File: config.mk
export PLATFORM = ihp-sg13g2
export DESIGN_NAME = store_commit_port_flat
export DESIGN_NICKNAME = d
export VERILOG_FILES = /design/src/rtl/store_commit_port_pkg.sv /design/src/rtl/store_commit_port_if.sv /design/src/rtl/store_commit_port_lane_align.sv /design/src/rtl/store_commit_port.sv /design/src/flat_wrapper.sv
export SDC_FILE = /design/constraint.sdc
export NUM_CORES = 1
export LEC_CHECK = 0
export BUFFER_PORTS_ARGS = -buffer_cell sg13g2_buf_2
export CAP_MARGIN = 40
export CORE_MARGIN = 17
export CORE_UTILIZATION = 35
export CTS_CLUSTER_DIAMETER = 150
export DETAILED_ROUTE_END_ITERATION = 8
export GPL_TIMING_DRIVEN = 0
export PLACE_DENSITY = 0.54
export SLEW_MARGIN = 10
export SYNTH_ARGS = -nofsm -noshare
export SYNTH_HDL_FRONTEND = slang
export SYNTH_SLANG_ARGS = --single-unit
File: constraint.sdc
create_clock -name clk -period 1.77 [get_ports clk]
set_clock_uncertainty 0.2 [all_clocks]
set_input_delay 0.2655 -clock clk [delete_from_list [all_inputs] [get_ports clk]]
set_output_delay 0.2655 -clock clk [all_outputs]
set_load 0.01 [all_outputs]
File: src/rtl/store_commit_port_pkg.sv
// Shared definitions for the store commit port and its lane-alignment helper.
//   - store subtype encodings (match the ROB's SBOp/SHOp/SWOp)
//   - write-buffer entry layout (word address, lane-aligned data, byte enables)
//   - drain FSM state encoding
package store_commit_port_pkg;

  localparam logic [2:0] SB_OP = 3'b000;
  localparam logic [2:0] SH_OP = 3'b001;
  localparam logic [2:0] SW_OP = 3'b010;

  typedef struct packed {
    logic [29:0] addr;     // word address (byte address bits [31:2])
    logic [31:0] data;     // lane-aligned data, unused lanes zero
    logic [3:0]  byte_en;  // bit i covers data[8i+7:8i]
  } store_entry_t;

  typedef enum logic {
    DRAIN_IDLE,
    DRAIN_REQ
  } drain_state_t;

endpackage

File: src/rtl/store_commit_port_if.sv
// Signal bundle for the store commit port.
//   ROB side    : cacheWriteEnable/Addr/Data/Type in, cacheWriteDone/storeFault out
//   memory side : memReq/memAddr/memData/memByteEn out, memAck in
//   load side   : loadCheckAddr in, loadConflict/bufferEmpty out
// slave  : the store commit port itself
// master : the environment (ROB, memory and load path)
interface store_commit_port_if;

  logic        cacheWriteEnable;
  logic [31:0] cacheWriteAddr;
  logic [31:0] cacheWriteData;
  logic [2:0]  cacheWriteType;
  logic        cacheWriteDone;
  logic        storeFault;

  logic        memReq;
  logic [31:0] memAddr;
  logic [31:0] memData;
  logic [3:0]  memByteEn;
  logic        memAck;

  logic [31:0] loadCheckAddr;
  logic        loadConflict;
  logic        bufferEmpty;

  modport slave (
    input  cacheWriteEnable, cacheWriteAddr, cacheWriteData, cacheWriteType,
    output cacheWriteDone, storeFault,
    output memReq, memAddr, memData, memByteEn,
    input  memAck,
    input  loadCheckAddr,
    output loadConflict, bufferEmpty
  );

  modport master (
    output cacheWriteEnable, cacheWriteAddr, cacheWriteData, cacheWriteType,
    input  cacheWriteDone, storeFault,
    input  memReq, memAddr, memData, memByteEn,
    output memAck,
    output loadCheckAddr,
    input  loadConflict, bufferEmpty
  );

endinterface

File: src/rtl/store_commit_port_lane_align.sv
// store_lane_align: combinational sub-word alignment.
//   addr_lo      in  2   byte offset within the word
//   op           in  3   store subtype (SB/SH/SW)
//   data         in  32  right-justified store data
//   aligned_data out 32  data moved to its byte lanes, unused lanes zero
//   byte_en      out 4   lane enables
//   fault        out 1   misaligned address or unknown subtype
module store_lane_align
  import store_commit_port_pkg::*;
(
  input  logic [1:0]  addr_lo,
  input  logic [2:0]  op,
  input  logic [31:0] data,
  output logic [31:0] aligned_data,
  output logic [3:0]  byte_en,
  output logic        fault
);

  always_comb begin
    aligned_data = '0;
    byte_en      = '0;
    fault        = 1'b0;
    case (op)
      SB_OP: begin
        byte_en      = 4'b0001 << addr_lo;
        aligned_data = {24'h0, data[7:0]} << {addr_lo, 3'b000};
      end
      SH_OP: begin
        if (addr_lo[0]) begin
          fault = 1'b1;
        end else if (addr_lo[1]) begin
          byte_en      = 4'b1100;
          aligned_data = {data[15:0], 16'h0};
        end else begin
          byte_en      = 4'b0011;
          aligned_data = {16'h0, data[15:0]};
        end
      end
      SW_OP: begin
        if (addr_lo != 2'b00) begin
          fault = 1'b1;
        end else begin
          byte_en      = '1;
          aligned_data = data;
        end
      end
      default: fault = 1'b1;
    endcase
  end

endmodule

File: src/rtl/store_commit_port.sv
// store_commit_port: accepts committed stores from the ROB, aligns them,
// buffers them in a DEPTH-entry FIFO and drains them in order to memory.
//   clk, rst_n : clock, asynchronous active-low reset
//   bus        : store_commit_port_if.slave (ROB commit handshake, memory
//                write req/ack, load conflict check, buffer status)
module store_commit_port
  import store_commit_port_pkg::*;
#(
  parameter int unsigned DEPTH = 4
) (
  input  logic                 clk,
  input  logic                 rst_n,
  store_commit_port_if.slave   bus
);

  localparam int unsigned PTR_W = (DEPTH > 1) ? $clog2(DEPTH) : 1;
  localparam logic [PTR_W:0] CNT_ONE   = (PTR_W+1)'(1);
  localparam logic [PTR_W:0] CNT_DEPTH = (PTR_W+1)'(DEPTH);
  localparam logic [PTR_W-1:0] PTR_ONE = PTR_W'(1);

  store_entry_t entries [DEPTH];
  logic [PTR_W-1:0] head, tail;
  logic [PTR_W:0]   count, count_next;
  drain_state_t     state;
  logic             store_fault;

  logic [31:0] aligned_data;
  logic [3:0]  aligned_be;
  logic        align_fault;
  logic        accept, push, pop;

  store_lane_align u_align (
    .addr_lo      (bus.cacheWriteAddr[1:0]),
    .op           (bus.cacheWriteType),
    .data         (bus.cacheWriteData),
    .aligned_data (aligned_data),
    .byte_en      (aligned_be),
    .fault        (align_fault)
  );

  // Ready depends only on the registered count, never on a same-cycle pop.
  assign bus.cacheWriteDone = (count < CNT_DEPTH);
  assign bus.bufferEmpty    = (count == '0);
  assign bus.storeFault     = store_fault;

  assign accept = bus.cacheWriteEnable && bus.cacheWriteDone;
  assign push   = accept && !align_fault;
  assign pop    = (state == DRAIN_REQ) && bus.memAck;

  always_comb begin
    count_next = count;
    if (push && !pop)
      count_next = count + CNT_ONE;
    else if (pop && !push)
      count_next = count - CNT_ONE;
  end

  // Storage is only meaningful under count, so it carries no reset.
  always_ff @(posedge clk) begin
    if (push)
      entries[tail] <= '{addr: bus.cacheWriteAddr[31:2], data: aligned_data, byte_en: aligned_be};
  end

  always_ff @(posedge clk or negedge rst_n) begin
    if (!rst_n) begin
      state       <= DRAIN_IDLE;
      head        <= '0;
      tail        <= '0;
      count       <= '0;
      store_fault <= 1'b0;
    end else begin
      store_fault <= accept && align_fault;
      count       <= count_next;
      if (push)
        tail <= tail + PTR_ONE;
      if (pop)
        head <= head + PTR_ONE;
      case (state)
        DRAIN_IDLE: if (count_next != '0) state <= DRAIN_REQ;
        DRAIN_REQ:  if (pop && count_next == '0) state <= DRAIN_IDLE;
        default:    state <= DRAIN_IDLE;
      endcase
    end
  end

  // Payload is the head slot, forced to zero outside REQ so reset and idle
  // show a clean bus; head only moves on a pop, so it is stable until ack.
  assign bus.memReq    = (state == DRAIN_REQ);
  assign bus.memAddr   = bus.memReq ? {entries[head].addr, 2'b00} : '0;
  assign bus.memData   = bus.memReq ? entries[head].data : '0;
  assign bus.memByteEn = bus.memReq ? entries[head].byte_en : '0;

  // Slot i is live when its distance from head is below count.
  logic [PTR_W-1:0] offset;
  logic             conflict;
  always_comb begin
    conflict = 1'b0;
    offset   = '0;
    for (int unsigned i = 0; i < DEPTH; i++) begin
      offset = PTR_W'(i) - head;
      if ({1'b0, offset} < count && entries[i].addr == bus.loadCheckAddr[31:2])
        conflict = 1'b1;
    end
  end
  assign bus.loadConflict = conflict;

endmodule

File: src/flat_wrapper.sv
// flat-port wrapper written by rule: the top's interface ports become plain ports
module store_commit_port_flat import store_commit_port_pkg::*;
#(
  parameter int unsigned DEPTH = 4
)
  (clk, rst_n, bus_cacheWriteEnable, bus_cacheWriteAddr, bus_cacheWriteData, bus_cacheWriteType, bus_cacheWriteDone, bus_storeFault, bus_memReq, bus_memAddr, bus_memData, bus_memByteEn, bus_memAck, bus_loadCheckAddr, bus_loadConflict, bus_bufferEmpty);
  store_commit_port_if bus_i ();
  input  logic clk;
  input  logic rst_n;
  input wire logic [$bits(bus_i.cacheWriteEnable)-1:0] bus_cacheWriteEnable;
  input wire logic [$bits(bus_i.cacheWriteAddr)-1:0] bus_cacheWriteAddr;
  input wire logic [$bits(bus_i.cacheWriteData)-1:0] bus_cacheWriteData;
  input wire logic [$bits(bus_i.cacheWriteType)-1:0] bus_cacheWriteType;
  output wire logic [$bits(bus_i.cacheWriteDone)-1:0] bus_cacheWriteDone;
  output wire logic [$bits(bus_i.storeFault)-1:0] bus_storeFault;
  output wire logic [$bits(bus_i.memReq)-1:0] bus_memReq;
  output wire logic [$bits(bus_i.memAddr)-1:0] bus_memAddr;
  output wire logic [$bits(bus_i.memData)-1:0] bus_memData;
  output wire logic [$bits(bus_i.memByteEn)-1:0] bus_memByteEn;
  input wire logic [$bits(bus_i.memAck)-1:0] bus_memAck;
  input wire logic [$bits(bus_i.loadCheckAddr)-1:0] bus_loadCheckAddr;
  output wire logic [$bits(bus_i.loadConflict)-1:0] bus_loadConflict;
  output wire logic [$bits(bus_i.bufferEmpty)-1:0] bus_bufferEmpty;
  assign bus_i.cacheWriteEnable = bus_cacheWriteEnable;
  assign bus_i.cacheWriteAddr = bus_cacheWriteAddr;
  assign bus_i.cacheWriteData = bus_cacheWriteData;
  assign bus_i.cacheWriteType = bus_cacheWriteType;
  assign bus_cacheWriteDone = bus_i.cacheWriteDone;
  assign bus_storeFault = bus_i.storeFault;
  assign bus_memReq = bus_i.memReq;
  assign bus_memAddr = bus_i.memAddr;
  assign bus_memData = bus_i.memData;
  assign bus_memByteEn = bus_i.memByteEn;
  assign bus_i.memAck = bus_memAck;
  assign bus_i.loadCheckAddr = bus_loadCheckAddr;
  assign bus_loadConflict = bus_i.loadConflict;
  assign bus_bufferEmpty = bus_i.bufferEmpty;
  store_commit_port #(.DEPTH(DEPTH)) u_core (.clk(clk), .rst_n(rst_n), .bus(bus_i));
endmodule
==> results of run 1 <==
critical path, delay by kind of cell (launching register included):
kind | cells | cell delay (ps)
xor+xnor | 1 | 140
buf+inv | 1 | 110
flops | 1 | 200
simple gates | 4 | 750
state kept, by name, indices dropped and copies added (netlist names):
| signal | count |
|---|---|
| u_core.bus.storeFault | 1 |
| u_core.count | 3 |
| u_core.entries | 264 |
| u_core.tail | 2 |
| u_core.bus.memReq | 1 |
| u_core.head | 2 |
synth_stat cells, types with 2 or more instances:
cell,instances,area (µm²)
dfrbpq_1,273,13400
nand2_1,152,1100
o21ai_1,147,1330
mux2_1,124,2250
xor2_1,90,1310
and2_1,78,708
mux4_1,66,2510
xnor2_1,36,523
buf_4,30,435
buf_2,28,254
nor4_1,23,250
a22oi_1,18,195
buf_1,18,131
nand4_1,16,174
nor2_1,10,72.6
nor3_1,10,90.7
a221oi_1,8,116
inv_1,7,38.1
buf_16,6,272
buf_8,6,142
a21oi_1,5,45.4
nand3_1,5,45.4
and4_1,3,43.5
nor2b_1,3,27.2
nor4_2,3,65.3
a21o_1,2,25.4
per-stage QoR:
stage,total power [mW],hold slack (ps),cell area [µm²]
2_1_floorplan,15.5,62.2,27500
3_3_place_gp,17.4,70.7,29100
3_5_place_dp,17.6,75.4,29600
4_1_cts,24.7,8.37,33700
5_1_grt,25.9,13.8,34400
6_report,25.0,46.1,34400
repair_timing:
item / CTS / global route
resized for setup: 184 / 66
endpoints found under the hold margin: 123 / 0
pin swaps: 23 / 9
endpoints found under the setup margin: 250 / 238
hold buffers: 33 / 0
setup buffers: 21 / 13
cells in the final DEF, fill, tap and decap left out, types with 5 or more instances in the layout:
master / count
a221oi_1: 8
nor2_1: 10
nand4_1: 16
dfrbpq_2: 6
mux4_1: 66
xnor2_1: 36
nand2_1: 152
nor4_1: 13
nor4_2: 13
buf_16: 67
tiehi: 264
xor2_1: 90
a21oi_1: 5
o21ai_1: 147
buf_2: 194
nand3_1: 5
dfrbpq_1: 267
mux2_1: 124
nor3_1: 7
dlygate4sd3_1: 33
buf_4: 51
buf_1: 40
a22oi_1: 18
and2_2: 17
and2_1: 61
inv_1: 7
buf_8: 64
cell families after synthesis:
kind of cell	Yosys count
other cells	2
simple gates	307
xor+xnor	126
flops	273
mux	190
buf+inv	95
compound gates	181
power breakdown:
group / switching [mW] / total [mW] / internal [mW]
combinational: 2.91 / 7.94 / 5.03
sequential: 0.834 / 11.3 / 10.5
clock: 1.98 / 5.71 / 3.73
per-layer routing:
metal	share of wire	wire (µm)	GRT usage
Metal2	0.52	34400	0.218
Metal5	0.000046	3	0
Metal3	0.47	30700	0.154
Metal4	0.011	740	0
layout make-up:
cell class	count	area (µm²)	share of cell area
buffer	84	1510	0.0441
clock buffer	50	2070	0.0603
clock inverter	1	7.26	0.000211
inverter	7	38.1	0.00111
multi-input combinational	804	11100	0.323
sequential	273	13400	0.390
tie	266	1930	0.0562
timing repair buffer	315	4290	0.125
how the worst max path moves through the flow:
stage | startpoint | slack (ps) | end
2_1_floorplan | u_core.head[1] | 300 | bus_memAddr[22]
3_3_place_gp | u_core.count[0] | -220 | bus_loadConflict
3_5_place_dp | u_core.head[1] | -870 | bus_memAddr[8]
4_1_cts | u_core.entries[0][63] | -190 | bus_loadConflict
5_1_grt | u_core.count[1] | -290 | bus_loadConflict
6_report | u_core.entries[2][49] | -200 | bus_loadConflict
==> results.sh, run 1 <==
export IMPL_syn_cell_area_mm2=0.0256
export IMPL_gp_congestion=0.565
export IMPL_r2r_end="u_core.entries[3][14]"
export IMPL_antenna_found_initial=0
export IMPL_yosys_register_bits=273
export IMPL_vias_after_detailed_routing=10500
export IMPL_holdPathStages=3
export IMPL_muxShareOfSynthArea=0.186
export IMPL_num_nets_final=1898
export IMPL_cp_data_arrival_time_ps=1500
export IMPL_timing_final_max_slew_violations=0
export IMPL_x_dimension_of_the_die_um=305
export IMPL_run_status="finished with violations"
export IMPL_synth_comb_area_leader="multiplexers"
export IMPL_synth_xor_area_frac=0.0714
export IMPL_floorplan_initialDensity=0.354
export IMPL_num_fill_cells=4095
export IMPL_finalNonFillerCells=1800
export IMPL_wirelength_mm=65.8
export IMPL_clock_tree_from_tritoncts="done"
export IMPL_pins_over_their_fanout_limit=0
export IMPL_period_share=1.11
export IMPL_route_detailed_vias_per_inst=5.85
export IMPL_synth_compound_area_frac=0.0676
export IMPL_wl_per_cell_um=36.6
export IMPL_htree_levels=3
export IMPL_failing_checks="setup timing"
export IMPL_crit_type="reg2out"
export IMPL_timing_hold_violations_final=0
export IMPL_timing_fmax_mhz=508
export IMPL_critical_path_slowest_cell="nor4_2"
export IMPL_holdCritPathClass="in2reg"
export IMPL_ctsRootBufferMaster="buf_8"
export IMPL_rsz0062_at_grt="true"
export IMPL_drc=0
export IMPL_post_synth_and_or_nand_nor_area_fraction=0.103
export IMPL_peakVddDrop_uv=17400
export IMPL_hp_start="bus_cacheWriteData[2]"
export IMPL_setup_tns_final_ps=-1120
export IMPL_ff2ff_setup_slack_ps=100
export IMPL_timing_critical_path_to_type="output port"
export IMPL_grt_overflow_total=0
export IMPL_synth_cells=1174
export IMPL_final_layout_size_suffix_gt1_frac=0.232
export IMPL_total_leakage_power_nw=2650
export IMPL_cp_start_kind="flop"
export IMPL_clock_tree_buffer_depth=3
export IMPL_clk_latency_ps=320
export IMPL_io_buffer_count=169
export IMPL_synth_cell_type_count=33
export IMPL_place_hpwl_mm=51.5
export IMPL_drt_iter0_drc=520
export IMPL_clk_pin_slew_worst_paths_ps=30
export IMPL_timing_worst_slew_pin_value_ps=491
export IMPL_core_area_mm2=0.0724
export IMPL_flow_area_growth_from_synthesis_pct=34.1
export IMPL_chip_height_um=305
export IMPL_drt_first_pass_iters=4
export IMPL_vias_in_the_first_global_route=11500
export IMPL_relSlewSlack=0.804
export IMPL_power_density_mw_per_mm2=728
export IMPL_placed_instance_count=1687
export IMPL_num_rows=71
export IMPL_synthesis_yosys_warnings=1
export IMPL_worst_hold_path_endpoint="u_core.entries[1][6]"
export IMPL_clock_sinks=273
export IMPL_die_area_mm2=0.0927
export IMPL_final_min_clock_period_ps=1970
export IMPL_required_worst_endpoint_ps=1300
export IMPL_postRouteAntennaNets=0
export IMPL_io_pins=176
export IMPL_floorplan_tapcells=0
export IMPL_worst_slack_ps=-200
export IMPL_syn_mean_instance_area_um2=21.8
export IMPL_synth_sequential_area_ratio=0.522
export IMPL_synth_main_ff_cell="dfrbpq_1"
export IMPL_final_core_utilization=0.474
export IMPL_critPathMaxStageDelay_ps=230
export IMPL_worst_r2r_cell_count=11
export IMPL_largest_net_degree_at_the_start_of_global_routing=9
export IMPL_preCtsSetupSlack_ps=-868
export IMPL_grt_pass1_wl_mm=94.0
export IMPL_crit_path_max_fanout=3
export IMPL_final_setup_viol_count=44
export IMPL_drv_cap=0
export IMPL_r2r_start="u_core.count[2]"
export IMPL_grt_use_total=0.0915
export IMPL_numCtsBuffers=44
export IMPL_critical_path_cell_by_cell="xor2_1 -> nor4_2 -> nand4_1 -> nor4_1 -> or4_1 -> buf_2"
export IMPL_antenna_diode_count=0
Note: power is estimated with default switching activity, not from simulation.
==> run 2: changes to the inputs <==
--- a/config.mk
+++ b/config.mk
@@ -5,6 +5,7 @@
 export SDC_FILE = /design/constraint.sdc
 export NUM_CORES = 1
 export LEC_CHECK = 0
+export ABC_AREA = 1
 export BUFFER_PORTS_ARGS = -buffer_cell sg13g2_buf_2
 export CAP_MARGIN = 40
 export CORE_MARGIN = 17
@@ -12,6 +13,7 @@
 export CTS_CLUSTER_DIAMETER = 150
 export DETAILED_ROUTE_END_ITERATION = 8
 export GPL_TIMING_DRIVEN = 0
+export MAX_ROUTING_LAYER = Metal4
 export PLACE_DENSITY = 0.54
 export SLEW_MARGIN = 10
 export SYNTH_ARGS = -nofsm -noshare
==> results.sh, run 2 <==
export IMPL_synth_top_cell_by_area="dfrbpq_1"
export IMPL_timing_fmax_mhz=525
export IMPL_wl_per_cell_um=38.2
export IMPL_floorplan_tapcells=0
export IMPL_synth_top_area_frac=0.481
export IMPL_synth_cell_type_count=29
export IMPL_die_area_mm2=0.0998
export IMPL_timing_final_max_slew_violations=0
export IMPL_clk_pin_slew_worst_paths_ps=30
export IMPL_crit_type="reg2out"
export IMPL_largest_net_degree_at_the_start_of_global_routing=9
export IMPL_synthesis_yosys_warnings=1
export IMPL_clk_latency_ps=270
export IMPL_num_fill_cells=4712
export IMPL_chip_height_um=316
export IMPL_netlist_top_cells_count="nand2_1, dfrbpq_1, nor2_1"
export IMPL_drc=0
export IMPL_grt_use_total=0.166
export IMPL_grt_pass1_wl_mm=128
export IMPL_num_nets_final=2522
export IMPL_drv_cap=0
export IMPL_route_detailed_vias_per_inst=6.04
export IMPL_required_worst_endpoint_ps=1300
export IMPL_vias_after_detailed_routing=14700
export IMPL_flow_area_growth_from_synthesis_pct=33.0
export IMPL_gp_congestion=0.729
export IMPL_largest_register_ffs=264
export IMPL_synth_top_cells_by_area="dfrbpq_1, nand2_1, o21ai_1"
export IMPL_yosysMostFrequentCell="nand2_1"
export IMPL_crit_path_max_fanout=8
export IMPL_place_hpwl_mm=75.0
export IMPL_max_flop_register="u_core.entries"
export IMPL_timing_critical_path_to_type="output port"
export IMPL_htree_levels=3
export IMPL_synth_main_ff_cell="dfrbpq_1"
export IMPL_antenna_diode_count=0
export IMPL_crit_start="u_core.head[1]"
export IMPL_worst_slack_ps=-136
export IMPL_drt_first_pass_iters=5
export IMPL_run_status="finished with violations"
export IMPL_cp_data_arrival_time_ps=1440
export IMPL_most_common_cell_after_layout_fill_and_taps_aside="nand2_1"
export IMPL_synth_cells=1780
export IMPL_drt_iter0_drc=1149
export IMPL_rsz0062_at_grt="true"
export IMPL_floorplan_initialDensity=0.354
export IMPL_power_density_mw_per_mm2=825
export IMPL_core_area_mm2=0.0787
export IMPL_yosys_register_bits=273
export IMPL_postRouteAntennaNets=0
export IMPL_peakVddDrop_uv=16100
export IMPL_clock_tree_from_tritoncts="done"
export IMPL_layout_cells_most_common_list="nand2_1, dfrbpq_1, tiehi"
export IMPL_num_rows=74
export IMPL_synth_sequential_area_ratio=0.481
export IMPL_period_share=1.08
export IMPL_holdCritPathClass="in2reg"
export IMPL_layout_top_registers="u_core.entries (264), u_core.count (3)"
export IMPL_x_dimension_of_the_die_um=316
export IMPL_timing_worst_slew_pin_value_ps=384
export IMPL_final_layout_size_suffix_gt1_frac=0.231
export IMPL_final_setup_viol_count=36
export IMPL_r2r_start="u_core.count[2]"
export IMPL_total_leakage_power_nw=2870
export IMPL_io_buffer_count=164
export IMPL_final_min_clock_period_ps=1910
export IMPL_syn_cell_area_mm2=0.0278
export IMPL_io_pins=176
export IMPL_holdWs_ps=70.5
export IMPL_grt_overflow_total=0
export IMPL_relSlewSlack=0.847
export IMPL_vias_in_the_first_global_route=14700
export IMPL_total_power_mw=30.5
export IMPL_numCtsBuffers=44
export IMPL_syn_mean_instance_area_um2=15.6
export IMPL_ctsRootBufferMaster="buf_16"
export IMPL_pins_over_their_fanout_limit=0
export IMPL_wirelength_mm=92.7
export IMPL_clock_tree_buffer_depth=3
export IMPL_clock_sinks=273
export IMPL_cp_start_kind="flop"
export IMPL_hp_start="bus_memAck"
export IMPL_timing_hold_violations_final=0
export IMPL_failing_checks="setup timing"
export IMPL_antenna_found_initial=0
-- run 2: cell count changes after synthesis, sizes merged, moves of 26 or more --
| cell | before | now |
|---|---|---|
| xor2 | 90 | 16 |
| and2 | 78 | 0 |
| inv | 7 | 169 |
| nand2 | 152 | 349 |
| mux2 | 124 | 57 |
| nor2 | 10 | 245 |
| o21ai | 147 | 189 |
| a221oi | 8 | 60 |
| nor4 | 26 | 0 |
| mux4 | 66 | 0 |
| a21oi | 6 | 197 |
-- run 2: path summary, 6_finish.rpt --
path | to | slack, ps | depth (start not counted)
hold / removal | u_core.bus.memReq | 70 | 4
hold reg to reg | u_core.entries[2][17] | 90 | 2
setup / recovery | bus_memAddr[10] | -140 | 8
setup reg to reg | u_core.entries[1][16] | 80 | 10
min in group asynchronous | u_core.count[2] | 330 | 2
max in group asynchronous | u_core.tail[1] | 720 | 3
-- run 2: where the power goes --
group	switching (mW)	total [mW]	internal, mW
Clock	2.08	6.19	4.11
Combinational	6.21	11.4	5.21
Sequential	1.27	12.9	11.7
Total	9.56	30.5	21.0
-- run 2: kinds of logic (layout without fill, tap and decap cells) --
| logic type | count (synthesis) | in the layout | share of synthesized area |
|---|---|---|---|
| buf+inv | 282 | 662 | 0.0974 |
| xor+xnor | 48 | 48 | 0.0250 |
| flops | 273 | 273 | 0.481 |
| compound gates | 465 | 465 | 0.178 |
| mux | 57 | 57 | 0.0372 |
| other cells | 2 | 266 | 0.000522 |
| simple gates | 653 | 653 | 0.181 |
-- run 2: layout make-up --
cell class	instances	area, µm²	area share
timing repair buffer	336	4340	0.117
buffer	106	2240	0.0604
clock buffer	50	2270	0.0613
sequential	273	13400	0.362
inverter	169	965	0.0261
tie	266	1930	0.0522
multi-input combinational	1223	11900	0.321
clock inverter	1	5.44	0.000147
-- run 2: metrics by stage --
stage           util  setup slack, ps  cell area [µm²]  std cells  setup TNS [ps]
3_5_place_dp   0.406            -1250            31900       2306         -173770
3_3_place_gp   0.397             -462            31200       2208          -12940
5_1_grt        0.470             -227            37000       2424           -8750
6_report       0.470             -136            37000       2424           -2100
4_1_cts        0.464             -147            36500       2409           -3680
2_1_floorplan      -              321            29700       2044               0
-- run 2: critical path: stages, from the launching register on --
cell and delay (ps):
dfrbpq_2 220, buf_2 90, nand2_2 40, buf_8 100, inv_8 40, buf_4 100
buf_16 90, a221oi_1 320, buf_2 180
-- run 2: metal layers --
metal / vias to the layer above / share of wire / GRT usage / wire (µm)
Metal5: - / 0 / - / 0
Metal1: 7114 / - / - / -
Metal4: 0 / 0.059 / 0.00376 / 5450
Metal3: 592 / 0.47 / 0.206 / 44000
Metal2: 6947 / 0.47 / 0.278 / 43300
-- run 2: timing repair --
item,in CTS,in global routing
setup endpoints to repair,295,220
pin swaps,29,37
hold endpoints to repair,75,0
resized for setup,290,61
setup buffers,30,17
hold buffers,30,0
